[config.mk]
export PLATFORM = asap7
export DESIGN_NAME = fetch_sequencer
export DESIGN_NICKNAME = d
export VERILOG_FILES = /design/src/rtl/fetch_pkg.sv /design/src/rtl/fetch_wait_timer.sv /design/src/rtl/fetch_sequencer.sv
export SDC_FILE = /design/constraint.sdc
export NUM_CORES = 1
export LEC_CHECK = 0
export BUFFER_PORTS_ARGS = -buffer_cell BUFx2_ASAP7_75t_R
export CORE_ASPECT_RATIO = 1.4
export CORE_MARGIN = 1
export CORE_UTILIZATION = 45
export CORNER = TC
export DETAILED_ROUTE_END_ITERATION = 8
export HOLD_SLACK_MARGIN = 5.0
export PLACE_DENSITY = 0.76
export SLEW_MARGIN = 20
export SYNTH_ARGS = -nofsm -noshare
export SYNTH_HDL_FRONTEND = slang
export SYNTH_SLANG_ARGS = --single-unit
[constraint.sdc]
# times in ps, capacitances in fF
create_clock -name clock_i -period 280 [get_ports clock_i]
set_clock_uncertainty 20 [all_clocks]
set_input_delay 42 -clock clock_i [delete_from_list [all_inputs] [get_ports clock_i]]
set_output_delay 42 -clock clock_i [all_outputs]
set_load 2 [all_outputs]
[src/rtl/fetch_pkg.sv]
// Shared types and constants for the instruction-fetch sequencer.
package fetch_pkg;

  // Default width of instruction words, jump targets and the issue counter.
  localparam int DATA_WIDTH_DEF = 16;

  // Width of the memory wait counter; supports WAIT_LIMIT up to 255.
  localparam int WAIT_CNT_W = 8;

  // Fetch-cycle states.
  typedef enum logic [1:0] {
    ST_IDLE  = 2'd0,
    ST_FETCH = 2'd1,
    ST_ISSUE = 2'd2,
    ST_ERROR = 2'd3
  } fetch_state_e;

endpackage

[src/rtl/fetch_wait_timer.sv]
// Saturating counter of FETCH cycles spent waiting on instruction memory.
// term_o flags that the current wait cycle is the last one permitted.
module fetch_wait_timer
  import fetch_pkg::*;
#(
  parameter int WAIT_LIMIT = 8
) (
  input  logic clk_i,
  input  logic rst_i,
  input  logic clear_i,
  input  logic enable_i,
  output logic term_o
);

  localparam logic [WAIT_CNT_W-1:0] TERM_COUNT = WAIT_CNT_W'(WAIT_LIMIT - 1);

  logic [WAIT_CNT_W-1:0] count_q;
  logic [WAIT_CNT_W-1:0] count_d;

  // Next count: clear wins, otherwise count up but never past the terminal value.
  always_comb begin
    count_d = count_q;
    if (clear_i) begin
      count_d = '0;
    end else if (enable_i && (count_q != TERM_COUNT)) begin
      count_d = count_q + 1'b1;
    end
  end

  // Counter register.
  always_ff @(posedge clk_i or posedge rst_i) begin
    if (rst_i) begin
      count_q <= '0;
    end else begin
      count_q <= count_d;
    end
  end

  assign term_o = (count_q == TERM_COUNT);

endmodule

[src/rtl/fetch_sequencer.sv]
// Instruction-fetch control FSM: drives PC/IR strobes, waits for memory,
// hands instructions to decode and tracks how many have been issued.
module fetch_sequencer
  import fetch_pkg::*;
#(
  parameter int DATA_WIDTH = DATA_WIDTH_DEF,
  parameter int WAIT_LIMIT = 8
) (
  input  logic                  clock_i,
  input  logic                  reset_i,
  input  logic                  start_i,
  input  logic                  halt_i,
  input  logic                  mem_ready_i,
  input  logic                  jump_i,
  input  logic [DATA_WIDTH-1:0] jump_target_i,
  input  logic                  issue_ready_i,
  output logic                  mem_req_o,
  output logic                  pc_load_o,
  output logic [DATA_WIDTH-1:0] pc_data_o,
  output logic                  pc_increment_o,
  output logic                  ir_load_o,
  output logic                  instr_valid_o,
  output logic                  busy_o,
  output logic                  timeout_err_o,
  output logic [DATA_WIDTH-1:0] fetch_count_o
);

  fetch_state_e          state_q;
  logic [DATA_WIDTH-1:0] fetch_count_q;

  logic in_fetch;
  logic in_issue;
  logic in_error;
  logic mem_hit;
  logic handshake;
  logic wait_clear;
  logic wait_enable;
  logic wait_term;

  assign in_fetch  = (state_q == ST_FETCH);
  assign in_issue  = (state_q == ST_ISSUE);
  assign in_error  = (state_q == ST_ERROR);
  assign mem_hit   = in_fetch && mem_ready_i;
  assign handshake = in_issue && issue_ready_i;

  // The wait count is reset on a successful read, on a retry from ERROR and
  // while idle, so every fetch attempt starts with the full wait budget.
  assign wait_clear  = mem_hit || (in_error && start_i) || (state_q == ST_IDLE);
  assign wait_enable = in_fetch && !mem_ready_i;

  fetch_wait_timer #(
    .WAIT_LIMIT(WAIT_LIMIT)
  ) u_wait_timer (
    .clk_i   (clock_i),
    .rst_i   (reset_i),
    .clear_i (wait_clear),
    .enable_i(wait_enable),
    .term_o  (wait_term)
  );

  // State transitions and the issued-instruction counter.
  always_ff @(posedge clock_i or posedge reset_i) begin
    if (reset_i) begin
      state_q       <= ST_IDLE;
      fetch_count_q <= '0;
    end else begin
      case (state_q)
        ST_IDLE: begin
          if (start_i) state_q <= ST_FETCH;
        end
        ST_FETCH: begin
          // A read arriving on the last permitted cycle still succeeds.
          if (mem_ready_i)    state_q <= ST_ISSUE;
          else if (wait_term) state_q <= ST_ERROR;
        end
        ST_ISSUE: begin
          if (issue_ready_i) begin
            fetch_count_q <= fetch_count_q + 1'b1;
            state_q       <= halt_i ? ST_IDLE : ST_FETCH;
          end
        end
        ST_ERROR: begin
          if (start_i) state_q <= ST_FETCH;
        end
        default: state_q <= ST_IDLE;
      endcase
    end
  end

  // Strobes decoded from the current state and inputs. Loads happen only in
  // ISSUE and increments only in FETCH, so the two never overlap; HALT
  // suppresses the jump load.
  assign mem_req_o      = in_fetch;
  assign ir_load_o      = mem_hit;
  assign pc_increment_o = mem_hit;
  assign pc_load_o      = handshake && !halt_i && jump_i;
  assign pc_data_o      = jump_target_i;
  assign instr_valid_o  = in_issue;
  assign busy_o         = (state_q != ST_IDLE);
  assign timeout_err_o  = in_error;
  assign fetch_count_o  = fetch_count_q;

endmodule
[asap7_excerpts/config.mk]
# From asap7/config.mk (excerpt)
# The design's config.mk overrides what is set with ?=.
export DONT_USE_CELLS          = *x1p*_ASAP7* *xp*_ASAP7*
export DONT_USE_CELLS          += SDF* ICG*
export PLACE_DENSITY ?= 0.60
export MIN_ROUTING_LAYER       ?= M2
export MIN_CLK_ROUTING_LAYER   ?= M4
export MAX_ROUTING_LAYER       ?= M7
[asap7_excerpts/tech.lef]
# From asap7/lef/asap7_tech_1x_201209.lef (excerpt)
LAYER M1
  TYPE ROUTING ;
  DIRECTION VERTICAL ;
  PITCH 0.036 ;
  WIDTH 0.018 ;
END M1
LAYER M2
  TYPE ROUTING ;
  DIRECTION HORIZONTAL ;
  WIDTH 0.018 ;
  PITCH 0.045 0.036 ;
END M2
LAYER M3
  TYPE ROUTING ;
  DIRECTION VERTICAL ;
  PITCH 0.036 ;
  WIDTH 0.018 ;
END M3
LAYER M4
  TYPE ROUTING ;
  DIRECTION HORIZONTAL ;
  PITCH 0.048 ;
  WIDTH 0.024 ;
END M4
LAYER M5
  TYPE ROUTING ;
  DIRECTION VERTICAL ;
  PITCH 0.048 ;
  WIDTH 0.024 ;
END M5
LAYER M6
  TYPE ROUTING ;
  DIRECTION HORIZONTAL ;
  PITCH 0.064 ;
  WIDTH 0.032 ;
END M6
LAYER M7
  TYPE ROUTING ;
  DIRECTION VERTICAL ;
  PITCH 0.064 ;
  WIDTH 0.032 ;
  TYPE ROUTING ;
  DIRECTION VERTICAL ;
END M7
# From asap7/lef/asap7sc7p5t_28_R_1x_220121a.lef (excerpt)
SITE asap7sc7p5t
  CLASS CORE ;
  SIZE 0.054 BY 0.270 ;
END asap7sc7p5t
[asap7_excerpts/setRC.tcl]
# From asap7/setRC.tcl (excerpt)
# Resistance in kohm and capacitance in fF, per um of wire. Final timing uses extracted values instead.
set_layer_rc -layer M2 -resistance 4.62311E-02 -capacitance 1.84542E-01
set_layer_rc -layer M3 -resistance 3.63251E-02 -capacitance 1.53955E-01
set_layer_rc -layer M4 -resistance 2.03083E-02 -capacitance 1.89434E-01
set_layer_rc -layer M5 -resistance 1.93005E-02 -capacitance 1.71593E-01
set_layer_rc -layer M6 -resistance 1.18619E-02 -capacitance 1.76146E-01
set_layer_rc -layer M7 -resistance 1.25311E-02 -capacitance 1.47030E-01
set_wire_rc -signal -resistance 3.23151E-02 -capacitance 1.73323E-01
set_wire_rc -clock -resistance 5.13971E-02 -capacitance 1.44549E-01
[asap7_excerpts/cells.lib]
/* Parts of the Liberty data used for synthesis and timing (excerpt, values as in the source). It
   holds, for a selection of cell families, the type with the most total area after synthesis of run
   1. Some cells of the worst setup path after synthesis of run 1 are included. Some of that path's
   arcs have their delay table, in full. Further tables are examples, with their first few index
   points only. All files have the units and conditions of the first. Everything else is left out.
   */
/* asap7/lib/NLDM/asap7sc7p5t_INVBUF_RVT_TT_nldm_220122.lib.gz */
library (asap7sc7p5t_INVBUF_RVT_TT_nldm_211120) {
  delay_model : table_lookup;
  capacitive_load_unit (1,ff);
  leakage_power_unit : "1pW";
  time_unit : "1ps";
  voltage_unit : "1V";
  nom_temperature : 25;
  nom_voltage : 0.7;
  operating_conditions (PVT_0P7V_25C) {
    process : 1;
    temperature : 25;
    voltage : 0.7;
  }
  power_lut_template (power_template_7x7_x1) {
    variable_1 : input_transition_time;
    variable_2 : total_output_net_capacitance;
  }
  cell (BUFx2_ASAP7_75t_R) {
    area : 0.0729;
    leakage_power () {
      value : 136.426;
    }
    pin (Y) {
      direction : output;
      function : "A";
      internal_power () {
        related_pin : "A";
        rise_power (power_template_7x7_x1) {
          index_1 ("5, 10");
          index_2 ("1.44, 2.88");
          values ( \
            "0.173793, 0.182104", \
            "0.170148, 0.177769" \
          );
        }
      }
    }
    pin (A) {
      direction : input;
      capacitance : 0.534279;
    }
  }
  cell (INVx1_ASAP7_75t_R) {
    area : 0.04374;
    leakage_power () {
      value : 51.1588;
    }
    pin (Y) {
      direction : output;
      function : "!A";
    }
    pin (A) {
      direction : input;
      capacitance : 0.619928;
    }
  }
}
/* asap7/lib/NLDM/asap7sc7p5t_SEQ_RVT_TT_nldm_220123.lib */
library (asap7sc7p5t_SEQ_RVT_TT_nldm_220123) {
  lu_table_template (delay_template_7x7) {
    variable_1 : input_net_transition;
    variable_2 : total_output_net_capacitance;
  }
  power_lut_template (passive_power_template_7x1) {
    variable_1 : input_transition_time;
  }
  cell (DFFASRHQNx1_ASAP7_75t_R) {
    area : 0.37908;
    leakage_power () {
      value : 288.555;
    }
    pin (QN) {
      direction : output;
      function : "IQN";
      timing () {
        related_pin : "CLK";
        timing_sense : non_unate;
        timing_type : rising_edge;
        cell_fall (delay_template_7x7) {
          index_1 ("5, 10, 20, 40, 80, 160, 320");
          index_2 ("0.72, 1.44, 2.88, 5.76, 11.52, 23.04, 46.08");
          values ( \
            "52.3163, 58.133, 67.2161, 80.6453, 102.26, 141.037, 216.121", \
            "54.0278, 59.8579, 68.9454, 82.3745, 103.994, 142.767, 217.848", \
            "57.3852, 63.2169, 72.3062, 85.7377, 107.359, 146.133, 221.215", \
            "63.0432, 68.8819, 77.9739, 91.4094, 113.046, 151.79, 226.828", \
            "71.2421, 77.1001, 86.1947, 99.6339, 121.274, 160.028, 235.072", \
            "82.509, 88.3227, 97.4044, 110.844, 132.466, 171.227, 246.26", \
            "97.6352, 103.419, 112.47, 125.896, 147.549, 186.348, 261.403" \
          );
        }
      }
    }
    pin (CLK) {
      direction : input;
      capacitance : 0.462899;
      internal_power () {
        when : "(!D * !RESETN * !SETN * !QN)";
        rise_power (passive_power_template_7x1) {
          index_1 ("5, 10, 20");
          values ( \
            "0.267014, 0.264108, 0.259228" \
          );
        }
      }
    }
    pin (D) {
      direction : input;
      capacitance : 0.561679;
    }
    pin (RESETN) {
      direction : input;
      capacitance : 0.73979;
    }
    pin (SETN) {
      direction : input;
      capacitance : 1.07945;
    }
    ff (IQN,IQNN) {
      clear : "!SETN";
      clocked_on : "CLK";
      next_state : "!D";
      preset : "!RESETN";
    }
  }
}
/* asap7/lib/NLDM/asap7sc7p5t_SIMPLE_RVT_TT_nldm_211120.lib.gz */
library (asap7sc7p5t_SIMPLE_RVT_TT_nldm_211120) {
  lu_table_template (delay_template_7x7_x1) {
    variable_1 : input_net_transition;
    variable_2 : total_output_net_capacitance;
  }
  cell (OR4x1_ASAP7_75t_R) {
    area : 0.10206;
    leakage_power () {
      value : 88.8269;
    }
    pin (Y) {
      direction : output;
      function : "(A) + (B) + (C) + (D)";
    }
    pin (A) {
      direction : input;
      capacitance : 0.596175;
    }
    pin (B) {
      direction : input;
      capacitance : 0.551855;
    }
    pin (C) {
      direction : input;
      capacitance : 0.547777;
    }
    pin (D) {
      direction : input;
      capacitance : 0.567232;
    }
  }
  cell (OR5x1_ASAP7_75t_R) {
    area : 0.11664;
    pin (Y) {
      direction : output;
      function : "(A) + (B) + (C) + (D) + (E)";
      timing () {
        related_pin : "C";
        timing_sense : positive_unate;
        timing_type : combinational;
        cell_fall (delay_template_7x7_x1) {
          index_1 ("5, 10, 20, 40, 80, 160, 320");
          index_2 ("0.72, 1.44, 2.88, 5.76, 11.52, 23.04, 46.08");
          values ( \
            "43.0348, 47.5751, 54.8242, 66.6973, 87.219, 125.387, 200.241", \
            "44.1317, 48.6544, 55.9246, 67.7961, 88.3239, 126.508, 201.35", \
            "46.1618, 50.6988, 57.9767, 69.8347, 90.3825, 128.526, 203.373", \
            "50.0224, 54.5835, 61.8386, 73.7033, 94.2386, 132.428, 207.255", \
            "56.4011, 61.1034, 68.5777, 80.5696, 101.269, 139.418, 214.275", \
            "65.8652, 70.776, 78.4537, 90.8087, 111.851, 150.493, 225.353", \
            "80.3674, 85.7189, 93.9004, 106.673, 128.13, 166.921, 242.318" \
          );
        }
      }
    }
    pin (A) {
      direction : input;
      capacitance : 0.516661;
    }
    pin (B) {
      direction : input;
      capacitance : 0.469667;
    }
    pin (C) {
      direction : input;
      capacitance : 0.468006;
    }
    pin (D) {
      direction : input;
      capacitance : 0.468636;
    }
    pin (E) {
      direction : input;
      capacitance : 0.505944;
    }
  }
  cell (XNOR2x2_ASAP7_75t_R) {
    area : 0.16038;
    leakage_power () {
      value : 236.537;
    }
    pin (Y) {
      direction : output;
      function : "(A * B) + (!A * !B)";
    }
    pin (A) {
      direction : input;
      capacitance : 0.972655;
    }
    pin (B) {
      direction : input;
      capacitance : 0.940348;
    }
  }
}
## Word level (Yosys, flattened, before mapping)

Cells that the tools add are included.

| operators by class | value |
|---|---|
| add/sub/neg operators | 2 |
| $mul | 0 |
| div/mod/pow operators | 0 |
| magnitude comparators | 0 |
| equality and inequality tests | 8 |
| shift-type cells | 0 |
| muxes and demuxes | 8 |
| bitwise operators | 0 |
| reductions and logical operators | 17 |

Operators by type and width:

| kind | count |
|---|---|
| $add 16x1->16 const B | 1 |
| $mux 8 | 2 |
| $add 8x1->8 const B | 1 |
| $eq 8x3->1 const B | 1 |
| $mux 2 | 4 |
| $ne 8x3->1 const B | 1 |
| $logic_and 1x1->1 | 7 |
| $pmux 2 s3 | 1 |
| $eq 2x2->1 const B | 2 |
| $reduce_bool 2->1 | 2 |
| $ne 3x2->1 const B | 1 |
| $reduce_and 3->1 | 1 |
| $eq 2x1->1 const B | 1 |
| $logic_not 1->1 | 2 |
| $logic_not 2->1 | 1 |
| $logic_or 1x1->1 | 2 |
| $ne 2x1->1 const B | 1 |
| $ne 2x2->1 const B | 1 |
| $reduce_and 2->1 | 1 |
| $reduce_or 2->1 | 1 |
| $mux 1 | 1 |

| storage, ports and cells | value |
|---|---|
| flip-flop bits (word level) | 26 |
| bits in latches | 0 |
| memory bits (writable) | 0 |
| memory bits (read-only) | 0 |
| input bits | 23 |
| output and inout port bits | 39 |
| logic and storage cells | 38 |
| memories | 0 |

## Longest topological paths before layout

Gate-level depths: netlist of run 1.

| depth | value |
|---|---|
| word-level depth | 5 |
| depth in mapped cells | 5 |
| depth with buffers taken out | 4 |

## Hierarchy

Synthesis of run 1 repeated with hierarchy kept, for this count alone.

| unflattened totals | value |
|---|---|
| cells, all modules | 157 |
| area, all modules | 21.783 um2 |

Modules (own cells, without submodules):

| module | times used | cells an instance | area an instance (um2) | seq. area each (um2) |
|---|---|---|---|---|
| fetch_sequencer | 1 | 115 | 15.542 | 6.823 |
| fetch_wait_timer | 1 | 42 | 6.240 | 3.033 |

## Worst setup path after synthesis of run 1

No wires, ideal clock.

| timing path | value |
|---|---|
| kind | flip-flop to flip-flop |
| from | register u_wait_timer.count_q[2] |
| to | register u_wait_timer.count_q[6] |
| library setup time | 18.8 ps |
| arrival time | 238.4 ps |
| data required time | 241.2 ps |
| slack | 2.8 ps |
| cell stages (with the launch flop) | 5 |
| path buffers | 0 |
| clock period less this slack | 277.2 ps |
| path through | DFFASRHQNx1 OR5x1 OR5x1 XOR2x2 AND2x2 |

| on the way | value |
|---|---|
| cells in the longest elaborated chain, start to end | 3 |
| elaborated cells on any way between the ends | 6 |
| classes of those cells | add/sub: 1; eq/ne: 1; mux: 2; reduce/logical: 2 |

Ends and longest elaborated chain:

| item | RTL line | source |
|---|---|---|
| from (decl) | fetch_wait_timer.sv:17 | `logic [WAIT_CNT_W-1:0] count_q;` |
| from (signal assigned) | fetch_wait_timer.sv:35 | `count_q <= count_d;` |
| $add 8x1->8 / $ne 8x3->1 (equally long branches) | fetch_wait_timer.sv:26, fetch_wait_timer.sv:25 |  |
| $mux 8 / $logic_and 1x1->1 (equally long branches) | fetch_wait_timer.sv:25 | `end else if (enable_i && (count_q != TERM_COUNT)) begin` |
| $mux 8 / $reduce_bool 2->1 (equally long branches) | - |  |

Several ways; a longest one is shown, not always the timed one. The select of a mux whose other input is x is not followed.
A chain may end at the register's enable or synchronous reset.

## Final worst setup path of run 1

| timing path | value |
|---|---|
| from | register state_q[1] |
| to | output port ir_load_o |

| on the way | value |
|---|---|
| cells in the longest elaborated chain, start to end | 2 |

Ends and longest elaborated chain:

| item | RTL line | source |
|---|---|---|
| from (decl) | fetch_sequencer.sv:28 | `fetch_state_e state_q;` |
| from (signal assigned) | fetch_sequencer.sv:79 | `state_q <= halt_i ? ST_IDLE : ST_FETCH;` |
| $eq 2x1->1 | fetch_sequencer.sv:40 | `assign in_fetch = (state_q == ST_FETCH);` |
| $logic_and 1x1->1 | fetch_sequencer.sv:43 | `assign mem_hit = in_fetch && mem_ready_i;` |
| to (decl) | fetch_sequencer.sv:21 | `output logic ir_load_o,` |

No other way between the ends.

## Use of the excerpt's cells after synthesis of run 1

Instances and area:

| library cell | count | total area (um2) |
|---|---|---|
| DFFASRHQNx1 | 26 | 9.856 |
| BUFx2 | 20 | 1.458 |
| XNOR2x2 | 8 | 1.283 |
| OR4x1 | 12 | 1.225 |
| INVx1 | 25 | 1.094 |
| OR5x1 | 5 | 0.583 |
| other types (19) | 65 | 7.115 |
| all cells | 161 | 22.614 |

## Cell delays on the worst setup path before layout of run 1

No wires, ideal clock.

| start of the path | value |
|---|---|
| kind | flip-flop to flip-flop |
| launch clock arrival | 0.0 ps |

Arc by arc:

| library cell | pins | transitions | slew at the input (ps) | output load (fF) | cell delay (ps) | arrival at the output (ps) |
|---|---|---|---|---|---|---|
| DFFASRHQNx1 | CLK to QN | rise to fall | 0.0 | 4.07 | 71.0 | 71.0 |
| OR5x1 | C to Y | fall to fall | 45.7 | 1.03 | 52.9 | 124.0 |
| OR5x1 | E to Y | fall to fall | 18.8 | 2.47 | 57.9 | 181.9 |
| XOR2x2 | B to Y | fall to rise | 28.8 | 0.53 | 37.9 | 219.8 |
| AND2x2 | B to Y | rise to rise | 9.3 | 0.56 | 18.6 | 238.4 |

| at the end point | value |
|---|---|
| arrival time | 238.4 ps |
| data required time | 241.2 ps |
| slack | 2.8 ps |

==> results by group, run 1 <==
Status
  – Run status: finished with violations
  – Failing checks: setup timing

Route
  – Average wire per cell in the routed design: 1.33 um
  – Vias: 1549
  – TritonRoute pass-1 iters: 3
  – Post-route DRC: 0
  – Initial detailed-routing violation count: 40
  – Post-DRT Antenna Nets: 0
  – Mean number of vias per cell: 5.45
  – Detailed Route WL: 377 um

Logic synthesis
  – Register area share after synthesis: 43.6%
  – Netlist cell types: 25
  – Post-synth ARST share: 100%
  – Yosys reg bits: 26
  – Count leader, synth: DFFASRHQNx1
  – Post-Syn Instances: 161
  – Synth Area per Inst: 0.140 sq um
  – Syn. warnings: 1
  – Top cell type's share of synthesized area: 43.6%
  – Largest cells by area after synthesis: DFFASRHQNx1 44%, BUFx2 6.4%, XNOR2x2 5.7%
  – Post-synth top area cell: DFFASRHQNx1
  – Mapped cell area: 22.6 sq um
  – Main synth FF type: DFFASRHQNx1
  – Most frequent cells after synthesis: 26 x DFFASRHQNx1, 25 x INVx1, 20 x BUFx2, 12 x AND2x2, 12 x OR4x1

STA
  – Final Max Slew Viols: 0
  – Crit share post-route: 103%
  – Min Tclk post-route: 288 ps
  – Setup WS post-layout: -8.41 ps
  – Worst-margin pin slew: 78.0 ps
  – Setup-failing EPs final: 4
  – RSZ-0062 raised after global routing: true
  – Fmax: 3470 MHz
  – Slew Limit Headroom: 75.6%
  – Final Hold Viols: 0

Critical path
  – Worst Path Required: 218 ps
  – Critical-path top delay cell: DFFASRHQNx1
  – Worst R2R End: u_wait_timer.count_q[4]
  – Critical Path Source Type: flop
  – RR Startpoint: u_wait_timer.count_q[3]
  – Worst-case reg-to-reg path depth: 5
  – Crit Path Max Fanout: 8
  – Crit path DAT: 226 ps
  – Setup CP Type: reg2out
  – Cell breakdown of the critical path: BUFx6f -> BUFx4f -> AND3x4 -> BUFx2
  – Max incr delay on CP: 74 ps
  – R2R setup slack: 4 ps
  – Crit end category: output pin

Clock network
  – Clock Latency Late Sink: 50 ps
  – CTS tree: done
  – Clock Tree Buf Depth: 2
  – H-tree depth: 1
  – CTS clock-pin slew for the worst setup and hold paths: 42 ps
  – # clock sinks: 26
  – CTS root buf: BUFx2
  – CTS buffer count: 3

Power and ir drop
  – PwrDens: 16400 nW/um^2
  – Leak pwr: 20.4 nW
  – Worst vdd ir: 2.95 mV
  – Combinational fraction of design power: 56.6%
  – Proportion of power drawn by flip-flops and latches: 32.0%
  – Clock share of power: 11.4%
  – Sw Pwr: 0.184 mW
  – P_int: 0.292 mW
  – Sw frac: 38.7%

Die
  – Die Ht: 10.4 um
  – Die Area: 83.0 sq um
  – Std-Cell Rows: 30
  – Die Wd: 7.99 um
  – Core area: 48.1 sq um
  – IO Count: 62
  – Initial Util: 47.0%

Placement
  – RD Place Congestion: 0.509
  – Buffers on Ports: 29
  – Post-DP Area: 27.4 sq um
  – DP HPWL: 295 um
  – Dpl ws: -3.82 ps

Cells and area
  – Layout Area Growth over Synthesis: 28.2%
  – Share of post-route cells with drive strength above 1: 41.1%
  – Nets: 248
  – Post-route cell area: 29.0 sq um
  – Final Util: 60.2%
  – ANT cells: 0

Global routing
  – Pin count of the biggest net entering global routing: 27
  – Total gr overflow: 0
  – First-pass GRT wire length: 652 um
  – Vias in the first global route: 1513
  – GRT Util Overall: 5.89%

Hold path
  – Hold path endpoint: state_q[0]
  – Hold_sp: mem_ready_i
  – Hold Path Depth: 3
  – Min-Delay Path Class: in2reg

Job
  – Max-cap violations: 0
cell families after synthesis:
| group | share of synthesized area, % |
|---|---|
| xor gates and xnor gates | 12.5 |
| and+or+nand+nor | 21.9 |
| other | 0.193 |
| buffers and inverters | 12.2 |
| AOI/OAI and AO/OA | 9.61 |
| DFF | 43.6 |
cell usage in the layout, fill, tap and decap left out, drive strengths merged:
| master | count |
|---|---|
| AND2 | 12 |
| OR2 | 1 |
| OA21 | 5 |
| OR4 | 12 |
| TIEHI | 26 |
| AOI21 | 3 |
| NOR2 | 2 |
| AND5 | 1 |
| XNOR2 | 15 |
| AO221 | 1 |
| NAND2 | 2 |
| AO31 | 1 |
| AND3 | 6 |
| OR5 | 5 |
| XOR2 | 2 |
| BUF | 59 |
| OR3 | 8 |
| NOR3 | 2 |
| DFFASRHQN | 26 |
| INV | 26 |
| AO21 | 4 |
| OAI21 | 5 |
power groups by stage:
stage / clock, mW / sequential [mW] / combinational, mW
after floorplan: 0 / 0.165 / 0.161
after global placement: 0 / 0.157 / 0.242
after detailed placement: 0 / 0.158 / 0.243
after CTS: 0.0556 / 0.152 / 0.271
after global routing: 0.0577 / 0.154 / 0.284
final: 0.0544 / 0.152 / 0.269
state kept, by name, indices dropped and copies added, names as in the netlist:
| register | count |
|---|---|
| u_wait_timer.count_q | 8 |
| state_q | 2 |
| fetch_count_o | 16 |
final cells by class:
cell class	count	area (sq um)
Fill cell	264	19.1
Multi-Input combinational cell	87	10.2
Sequential cell	26	9.86
Timing Repair Buffer	55	4.45
Tap cell	60	1.75
Inverter	26	1.20
Tie cell	26	1.14
Clock buffer	4	0.394
metrics by stage:
| step | power, mW | hold WS, ps | setup TNS [ps] | std cells |
|---|---|---|---|---|
| floorplan | 0.326 | 30.6 | 0 | 186 |
| CTS | 0.479 | 6.87 | -19.6 | 284 |
| global placement | 0.399 | 45.4 | -0.0983 | 270 |
| global route | 0.496 | 7.22 | -60.7 | 284 |
| detailed placement | 0.401 | 46.1 | -3.82 | 270 |
| finish | 0.476 | 7.58 | -23.7 | 284 |
worst max-delay path: cells and delay by family (launching register included):
kind	cells	cell delay (ps)
flops	1	74
simple gates	1	30
buf+inv	3	71
worst max path at each step:
stage,startpoint,endpoint,cells after the start
finish,state_q[1],ir_load_o,4
global route,state_q[1],pc_load_o,5
CTS,state_q[1],pc_load_o,5
detailed placement,u_wait_timer.count_q[2],u_wait_timer.count_q[6],4
global placement,u_wait_timer.count_q[2],u_wait_timer.count_q[6],4
floorplan,u_wait_timer.count_q[2],u_wait_timer.count_q[6],4
metal layers:
| layer | wire, um | part of all wire, % | track usage, % |
|---|---|---|---|
| M2 | 127 | 34 | 11.7 |
| M3 | 197 | 52 | 12.8 |
| M4 | 35 | 9.3 | 1.52 |
| M5 | 16 | 4.2 | 2.30 |
| M6 | 1 | 0.27 | 0.547 |
| M7 | 0 | 0 | 0 |
repair_timing:
item                                    CTS  global route
pin swaps                                 1             2
hold buffers                              4             0
endpoints found under the setup margin    5            10
setup buffers                             6             0
resized for setup                        11             0
hold endpoints to repair                 31             0
Note: power is estimated with default switching activity, not from simulation.
==> inputs of run 2 (changes only) <==
PLACE_DENSITY = 0.78   (was 0.76)
==> results by group, run 2 (same netlist as run 1, synthesis figures left out) <==
Critical path
  – Count of buffer and inverter cells on the critical path: 3
  – Worst-case reg-to-reg path depth: 5
  – Setup CP Type: reg2out
  – Stages on worst setup path: 5
  – Worst Path Required: 218 ps
  – Max incr delay on CP: 73 ps
  – Cell breakdown of the critical path: BUFx6f -> INVx5 -> AND3x4 -> AND3x1 -> BUFx3
  – RR Startpoint: fetch_count_o[1]
  – Crit end category: output pin
  – Worst Setup SP: state_q[1]
  – Crit Path Max Fanout: 2
  – Worst R2R End: fetch_count_o[13]
  – Crit path DAT: 228 ps
  – Cell class contributing the biggest share of worst-path delay: flip-flops
  – R2R setup slack: -0.4 ps
  – Critical Path Source Type: flop
  – Worst Setup EP: pc_load_o
  – Critical-path top delay cell: DFFASRHQNx1

Cells and area
  – Filler instances: 253
  – Footprint of the multi-input gates: 10.2 sq um
  – Commonest non-fill, non-tap cells in the layout: 36 x BUFx2, 26 x DFFASRHQNx1, 26 x TIEHIx1
  – Layout Area Growth over Synthesis: 28.9%
  – Register area: 9.86 sq um
  – ANT cells: 0
  – Post-route cell area: 29.2 sq um
  – Max FFs per register: 16
  – Commonest non-fill, non-tap cell in the layout: BUFx2
  – Non-filler cells, final: 286
  – Share of post-route cells with drive strength above 1: 41.2%
  – Nets: 250

Placement
  – Buffers on Ports: 29
  – Post-DP Area: 27.4 sq um
  – RD Place Congestion: 0.522
  – Cells after DPL: 269
  – DP HPWL: 290 um

STA
  – RSZ-0062 raised after global routing: true
  – Final Hold Viols: 0
  – Min Tclk post-route: 290 ps
  – Setup-failing EPs final: 5
  – Setup WS post-layout: -9.69 ps
  – Fmax: 3450 MHz
  – Crit share post-route: 103%
  – Worst-margin pin slew: 77.4 ps
  – Hold WS: 7.92 ps
  – Setup tns final: -23.1 ps
  – Slew Limit Headroom: 75.8%
  – Final Max Slew Viols: 0

Power and ir drop
  – Sw Pwr: 0.187 mW
  – Leak pwr: 20.8 nW
  – Worst vdd ir: 3.17 mV
  – Sw frac: 39.6%
  – P_int: 0.285 mW
  – Clock share of power: 9.8%
  – Combinational fraction of design power: 58.0%
  – Proportion of power drawn by flip-flops and latches: 32.3%
  – Total power: 0.472 mW
  – PwrDens: 16200 nW/um^2

Route
  – Mean number of vias per cell: 5.53
  – Post-route DRC: 0
  – TritonRoute pass-1 iters: 3
  – Initial detailed-routing violation count: 23
  – Detailed Route WL: 382 um
  – Post-DRT Antenna Nets: 0
  – Average wire per cell in the routed design: 1.34 um
  – Vias: 1583

Status
  – Run status: finished with violations
  – Failing checks: setup timing

Global routing
  – Total gr overflow: 0
  – Global-route track usage on M2: 12.0%
  – GRT Util Overall: 5.87%
  – First-pass GRT wire length: 643 um
  – Pin count of the biggest net entering global routing: 27
  – Grt M3 use: 13.0%
  – M4 GRT Util: 0.733%
  – Vias in the first global route: 1506
  – Gr busiest metal: M3

Die
  – Initial Util: 47.0%
  – Std-Cell Rows: 30
  – Core area: 48.1 sq um
  – IO Count: 62
  – Die Area: 83.0 sq um
  – Die Ht: 10.4 um
  – Die Wd: 7.99 um

Hold path
  – Min-Delay Path Class: in2async

Clock network
  – CTS clock-pin slew for the worst setup and hold paths: 46 ps
  – CTS root buf: BUFx2
  – CTS buffer count: 3
  – # clock sinks: 26
  – H-tree depth: 1
  – Clock Tree Buf Depth: 2
  – Clock Latency Late Sink: 52 ps
  – CTS tree: done

Job
  – Max-cap violations: 0
## run 2: cell count changes in the layout (fill, tap and decap cells not counted)
cell / change
BUFx6f: +3
BUFx2: +2
BUFx3: -2
BUFx4f: -1
BUFx8: -1
INVx3: +1
OR4x1: +1
OR4x2: -1
## run 2: metal layers
layer  vias to the layer above  wire (um)  share of wire (%)
M7                           -          0                  0
M6                           0          0                  0
M5                           4         17                4.5
M4                          45         26                6.8
M3                          78        210                 55
M2                         847        128                 34
M1                         609          -                  -
## run 2: power by group through the flow
stage,clock (mW),sequential (mW),combinational (mW)
2_1_floorplan,0,0.165,0.161
3_3_place_gp,0,0.155,0.245
3_5_place_dp,0,0.156,0.246
4_1_cts,0.0470,0.152,0.271
5_1_grt,0.0494,0.154,0.287
6_report,0.0461,0.152,0.274
## run 2: worst min path at each step
| stage | slack [ps] | depth (start not counted) | endpoint |
|---|---|---|---|
| 2_1_floorplan | 31 | 2 | state_q[0] |
| 3_3_place_gp | 45 | 2 | fetch_count_o[15] |
| 3_5_place_dp | 47 | 2 | fetch_count_o[15] |
| 4_1_cts | 6 | 4 | state_q[1] |
| 5_1_grt | 9 | 4 | fetch_count_o[1] |
| 6_report | 8 | 4 | fetch_count_o[4] |
## run 2: what timing repair did
item / CTS / global route
hold buffers: 6 / 0
hold endpoints to repair: 31 / 0
pin swaps: 2 / 6
setup endpoints to repair: 5 / 9
setup buffers: 6 / 1
gates resized for setup: 9 / 1
## run 2: final cells by class
cell class	instances	share of cell area (%)
Clock buffer	3	0.750
Clock inverter	1	0.250
Inverter	26	4.10
Multi-Input combinational cell	87	34.9
Sequential cell	26	33.8
Tap cell	60	6.00
Tie cell	26	3.90
Timing Repair Buffer	57	16.3
## run 2: through the flow
stage | setup slack (ps) | util (%)
finish | -9.69 | 60.6
global route | -16.8 | 60.6
CTS | -10.5 | 60.4
detailed placement | 6.75 | 56.9
global placement | 10.0 | 56.9
floorplan | 2.83 | -
## run 2: worst reg2reg max path, stage delays in order, from the launching register on
cell,delay [ps]
DFFASRHQNx1,71
OR3x1,32
OR4x1,41
BUFx6f,23
OR5x1,47
XNOR2x2,30
==> inputs of run 3 (changes only) <==
CELL_PAD_IN_SITES_DETAIL_PLACEMENT = 1   (was not set)
CELL_PAD_IN_SITES_GLOBAL_PLACEMENT = 2   (was not set)
CORE_ASPECT_RATIO = 0.8   (was 1.4)
CORE_UTILIZATION = 29   (was 45)
PLACE_DENSITY = 0.8   (was 0.78)
==> results by group, run 3 (same netlist as run 1, synthesis figures left out) <==
STA
  – Hold WS: 8.96 ps
  – Crit share post-route: 103%
  – Final Max Slew Viols: 0
  – Final Hold Viols: 0
  – Setup WS post-layout: -9.48 ps
  – Setup-failing EPs final: 5
  – Setup tns final: -30.1 ps
  – Min Tclk post-route: 289 ps
  – RSZ-0062 raised after global routing: true
  – Worst-margin pin slew: 81.5 ps
  – Slew Limit Headroom: 74.5%
  – Fmax: 3450 MHz

Critical path
  – Cell class contributing the biggest share of worst-path delay: flip-flops
  – Critical-path top delay cell: DFFASRHQNx1
  – Worst Path Required: 218 ps
  – Count of buffer and inverter cells on the critical path: 3
  – Crit Path Max Fanout: 2
  – Cell breakdown of the critical path: BUFx6f -> INVx5 -> AND3x4 -> AND3x1 -> BUFx3
  – Setup CP Type: reg2out
  – Crit path DAT: 227 ps
  – Max incr delay on CP: 74 ps
  – Critical Path Source Type: flop
  – Crit end category: output pin

Cells and area
  – Share of post-route cells with drive strength above 1: 41.2%
  – Layout Area Growth over Synthesis: 28.9%
  – Filler instances: 458
  – Nets: 250
  – Commonest non-fill, non-tap cell in the layout: BUFx2
  – ANT cells: 0
  – Max FFs per register: 16
  – Commonest non-fill, non-tap cells in the layout: 34 x BUFx2, 26 x DFFASRHQNx1, 26 x TIEHIx1

Status
  – Failing checks: setup timing
  – Run status: finished with violations

Route
  – Vias: 1586
  – M2 Routed Length: 193 um
  – M3 wire length: 206 um
  – Routed wl M4: 35 um
  – Average wire per cell in the routed design: 1.60 um
  – Detailed Route WL: 451 um
  – Mean number of vias per cell: 5.62
  – Post-DRT Antenna Nets: 0
  – Post-route DRC: 0
  – TritonRoute pass-1 iters: 3
  – Initial detailed-routing violation count: 38

Die
  – Initial Util: 30.4%
  – Die Wd: 11.9 um
  – Die Ht: 9.90 um
  – Std-Cell Rows: 28
  – Die Area: 118 sq um
  – IO Count: 62
  – Core area: 74.3 sq um

Power and ir drop
  – Leak pwr: 21.0 nW
  – PwrDens: 16600 nW/um^2
  – Sw frac: 39.0%
  – Worst vdd ir: 4.01 mV
  – P_int: 0.296 mW
  – Total power: 0.485 mW
  – Clock share of power: 11.5%
  – Proportion of power drawn by flip-flops and latches: 31.5%
  – Combinational fraction of design power: 57.0%
  – Sw Pwr: 0.189 mW

Clock network
  – CTS tree: done
  – CTS clock-pin slew for the worst setup and hold paths: 44 ps
  – Clock Latency Late Sink: 50 ps
  – Clock Tree Buf Depth: 2
  – # clock sinks: 26
  – CTS root buf: BUFx2
  – CTS buffer count: 3
  – H-tree depth: 1

Global routing
  – Pin count of the biggest net entering global routing: 27
  – GRT Util Overall: 4.88%
  – First-pass GRT wire length: 735 um
  – Vias in the first global route: 1560
  – Total gr overflow: 0

Placement
  – Dpl ws: 3.60 ps
  – Buffers on Ports: 29
  – DP HPWL: 334 um
  – RD Place Congestion: 0.537

Job
  – Max-cap violations: 0

Hold path
  – Min-Delay Path Class: in2async
[run 3: cell types whose count changed in the layout (fill, tap and decap cells not counted)]
cell    delta
BUFx3      +2
INVx3      -1
BUFx6f     -1
BUFx2      -2
BUFx4f     +1
BUFx8      +1
[run 3: worst min-delay path: cells and delay by family]
| kind | cells | cell delay, ps |
|---|---|---|
| buf+inv | 4 | 78 |
[run 3: worst paths after layout]
check | start | to | slack [ps] | cells past startpoint
setup / recovery | state_q[1] | pc_load_o | -9 | 5
hold / removal | reset_i | fetch_count_o[15] | 9 | 4
setup reg to reg | fetch_count_o[0] | fetch_count_o[13] | -2 | 5
hold reg to reg | fetch_count_o[15] | fetch_count_o[15] | 45 | 2
max in group asynchronous | reset_i | fetch_count_o[3] | 200 | 4
min in group clock_i | mem_ready_i | state_q[0] | 9 | 3
[run 3: metrics by stage]
stage | utilization (%) | cells | instance area (sq um)
finish | 39.2 | 282 | 29.1
global route | 39.2 | 282 | 29.1
CTS | 38.9 | 280 | 28.9
detailed placement | 36.6 | 264 | 27.2
global placement | 36.6 | 264 | 27.2
floorplan | - | 186 | 23.7
[run 3: metal layers]
layer | global-route usage, % | vias to the layer above | part of all wire, %
M5 | 1.21 | 14 | 3.1
M3 | 8.72 | 59 | 46
M6 | 0.393 | 0 | 0.22
M4 | 2.19 | 28 | 7.8
M1 | - | 607 | -
M7 | 0 | - | 0
M2 | 11.7 | 878 | 43
[run 3: cell type report]
class                           instances  area (sq um)  share of cell area (%)
Multi-Input combinational cell         87          10.2                    35.0
Sequential cell                        26          9.86                    33.8
Timing Repair Buffer                   57          4.74                    16.3
Tap cell                               56          1.63                    5.60
Inverter                               26          1.20                    4.10
Tie cell                               26          1.14                    3.90
Clock buffer                            4         0.394                    1.35
[run 3: repair_timing]
item	4_1_cts	5_1_grt
setup buffers	7	2
hold buffers	4	0
pin swaps	4	1
resized for setup	10	3
endpoints found under the hold margin	29	0
setup endpoints to repair	7	13
gates cloned	1	0
[run 3: power groups by stage]
stage | clock network [mW] | logic, mW | registers, mW
global placement | 0 | 0.246 | 0.156
global route | 0.0597 | 0.290 | 0.154
finish | 0.0557 | 0.276 | 0.153
CTS | 0.0562 | 0.273 | 0.153
detailed placement | 0 | 0.247 | 0.157
floorplan | 0 | 0.161 | 0.165
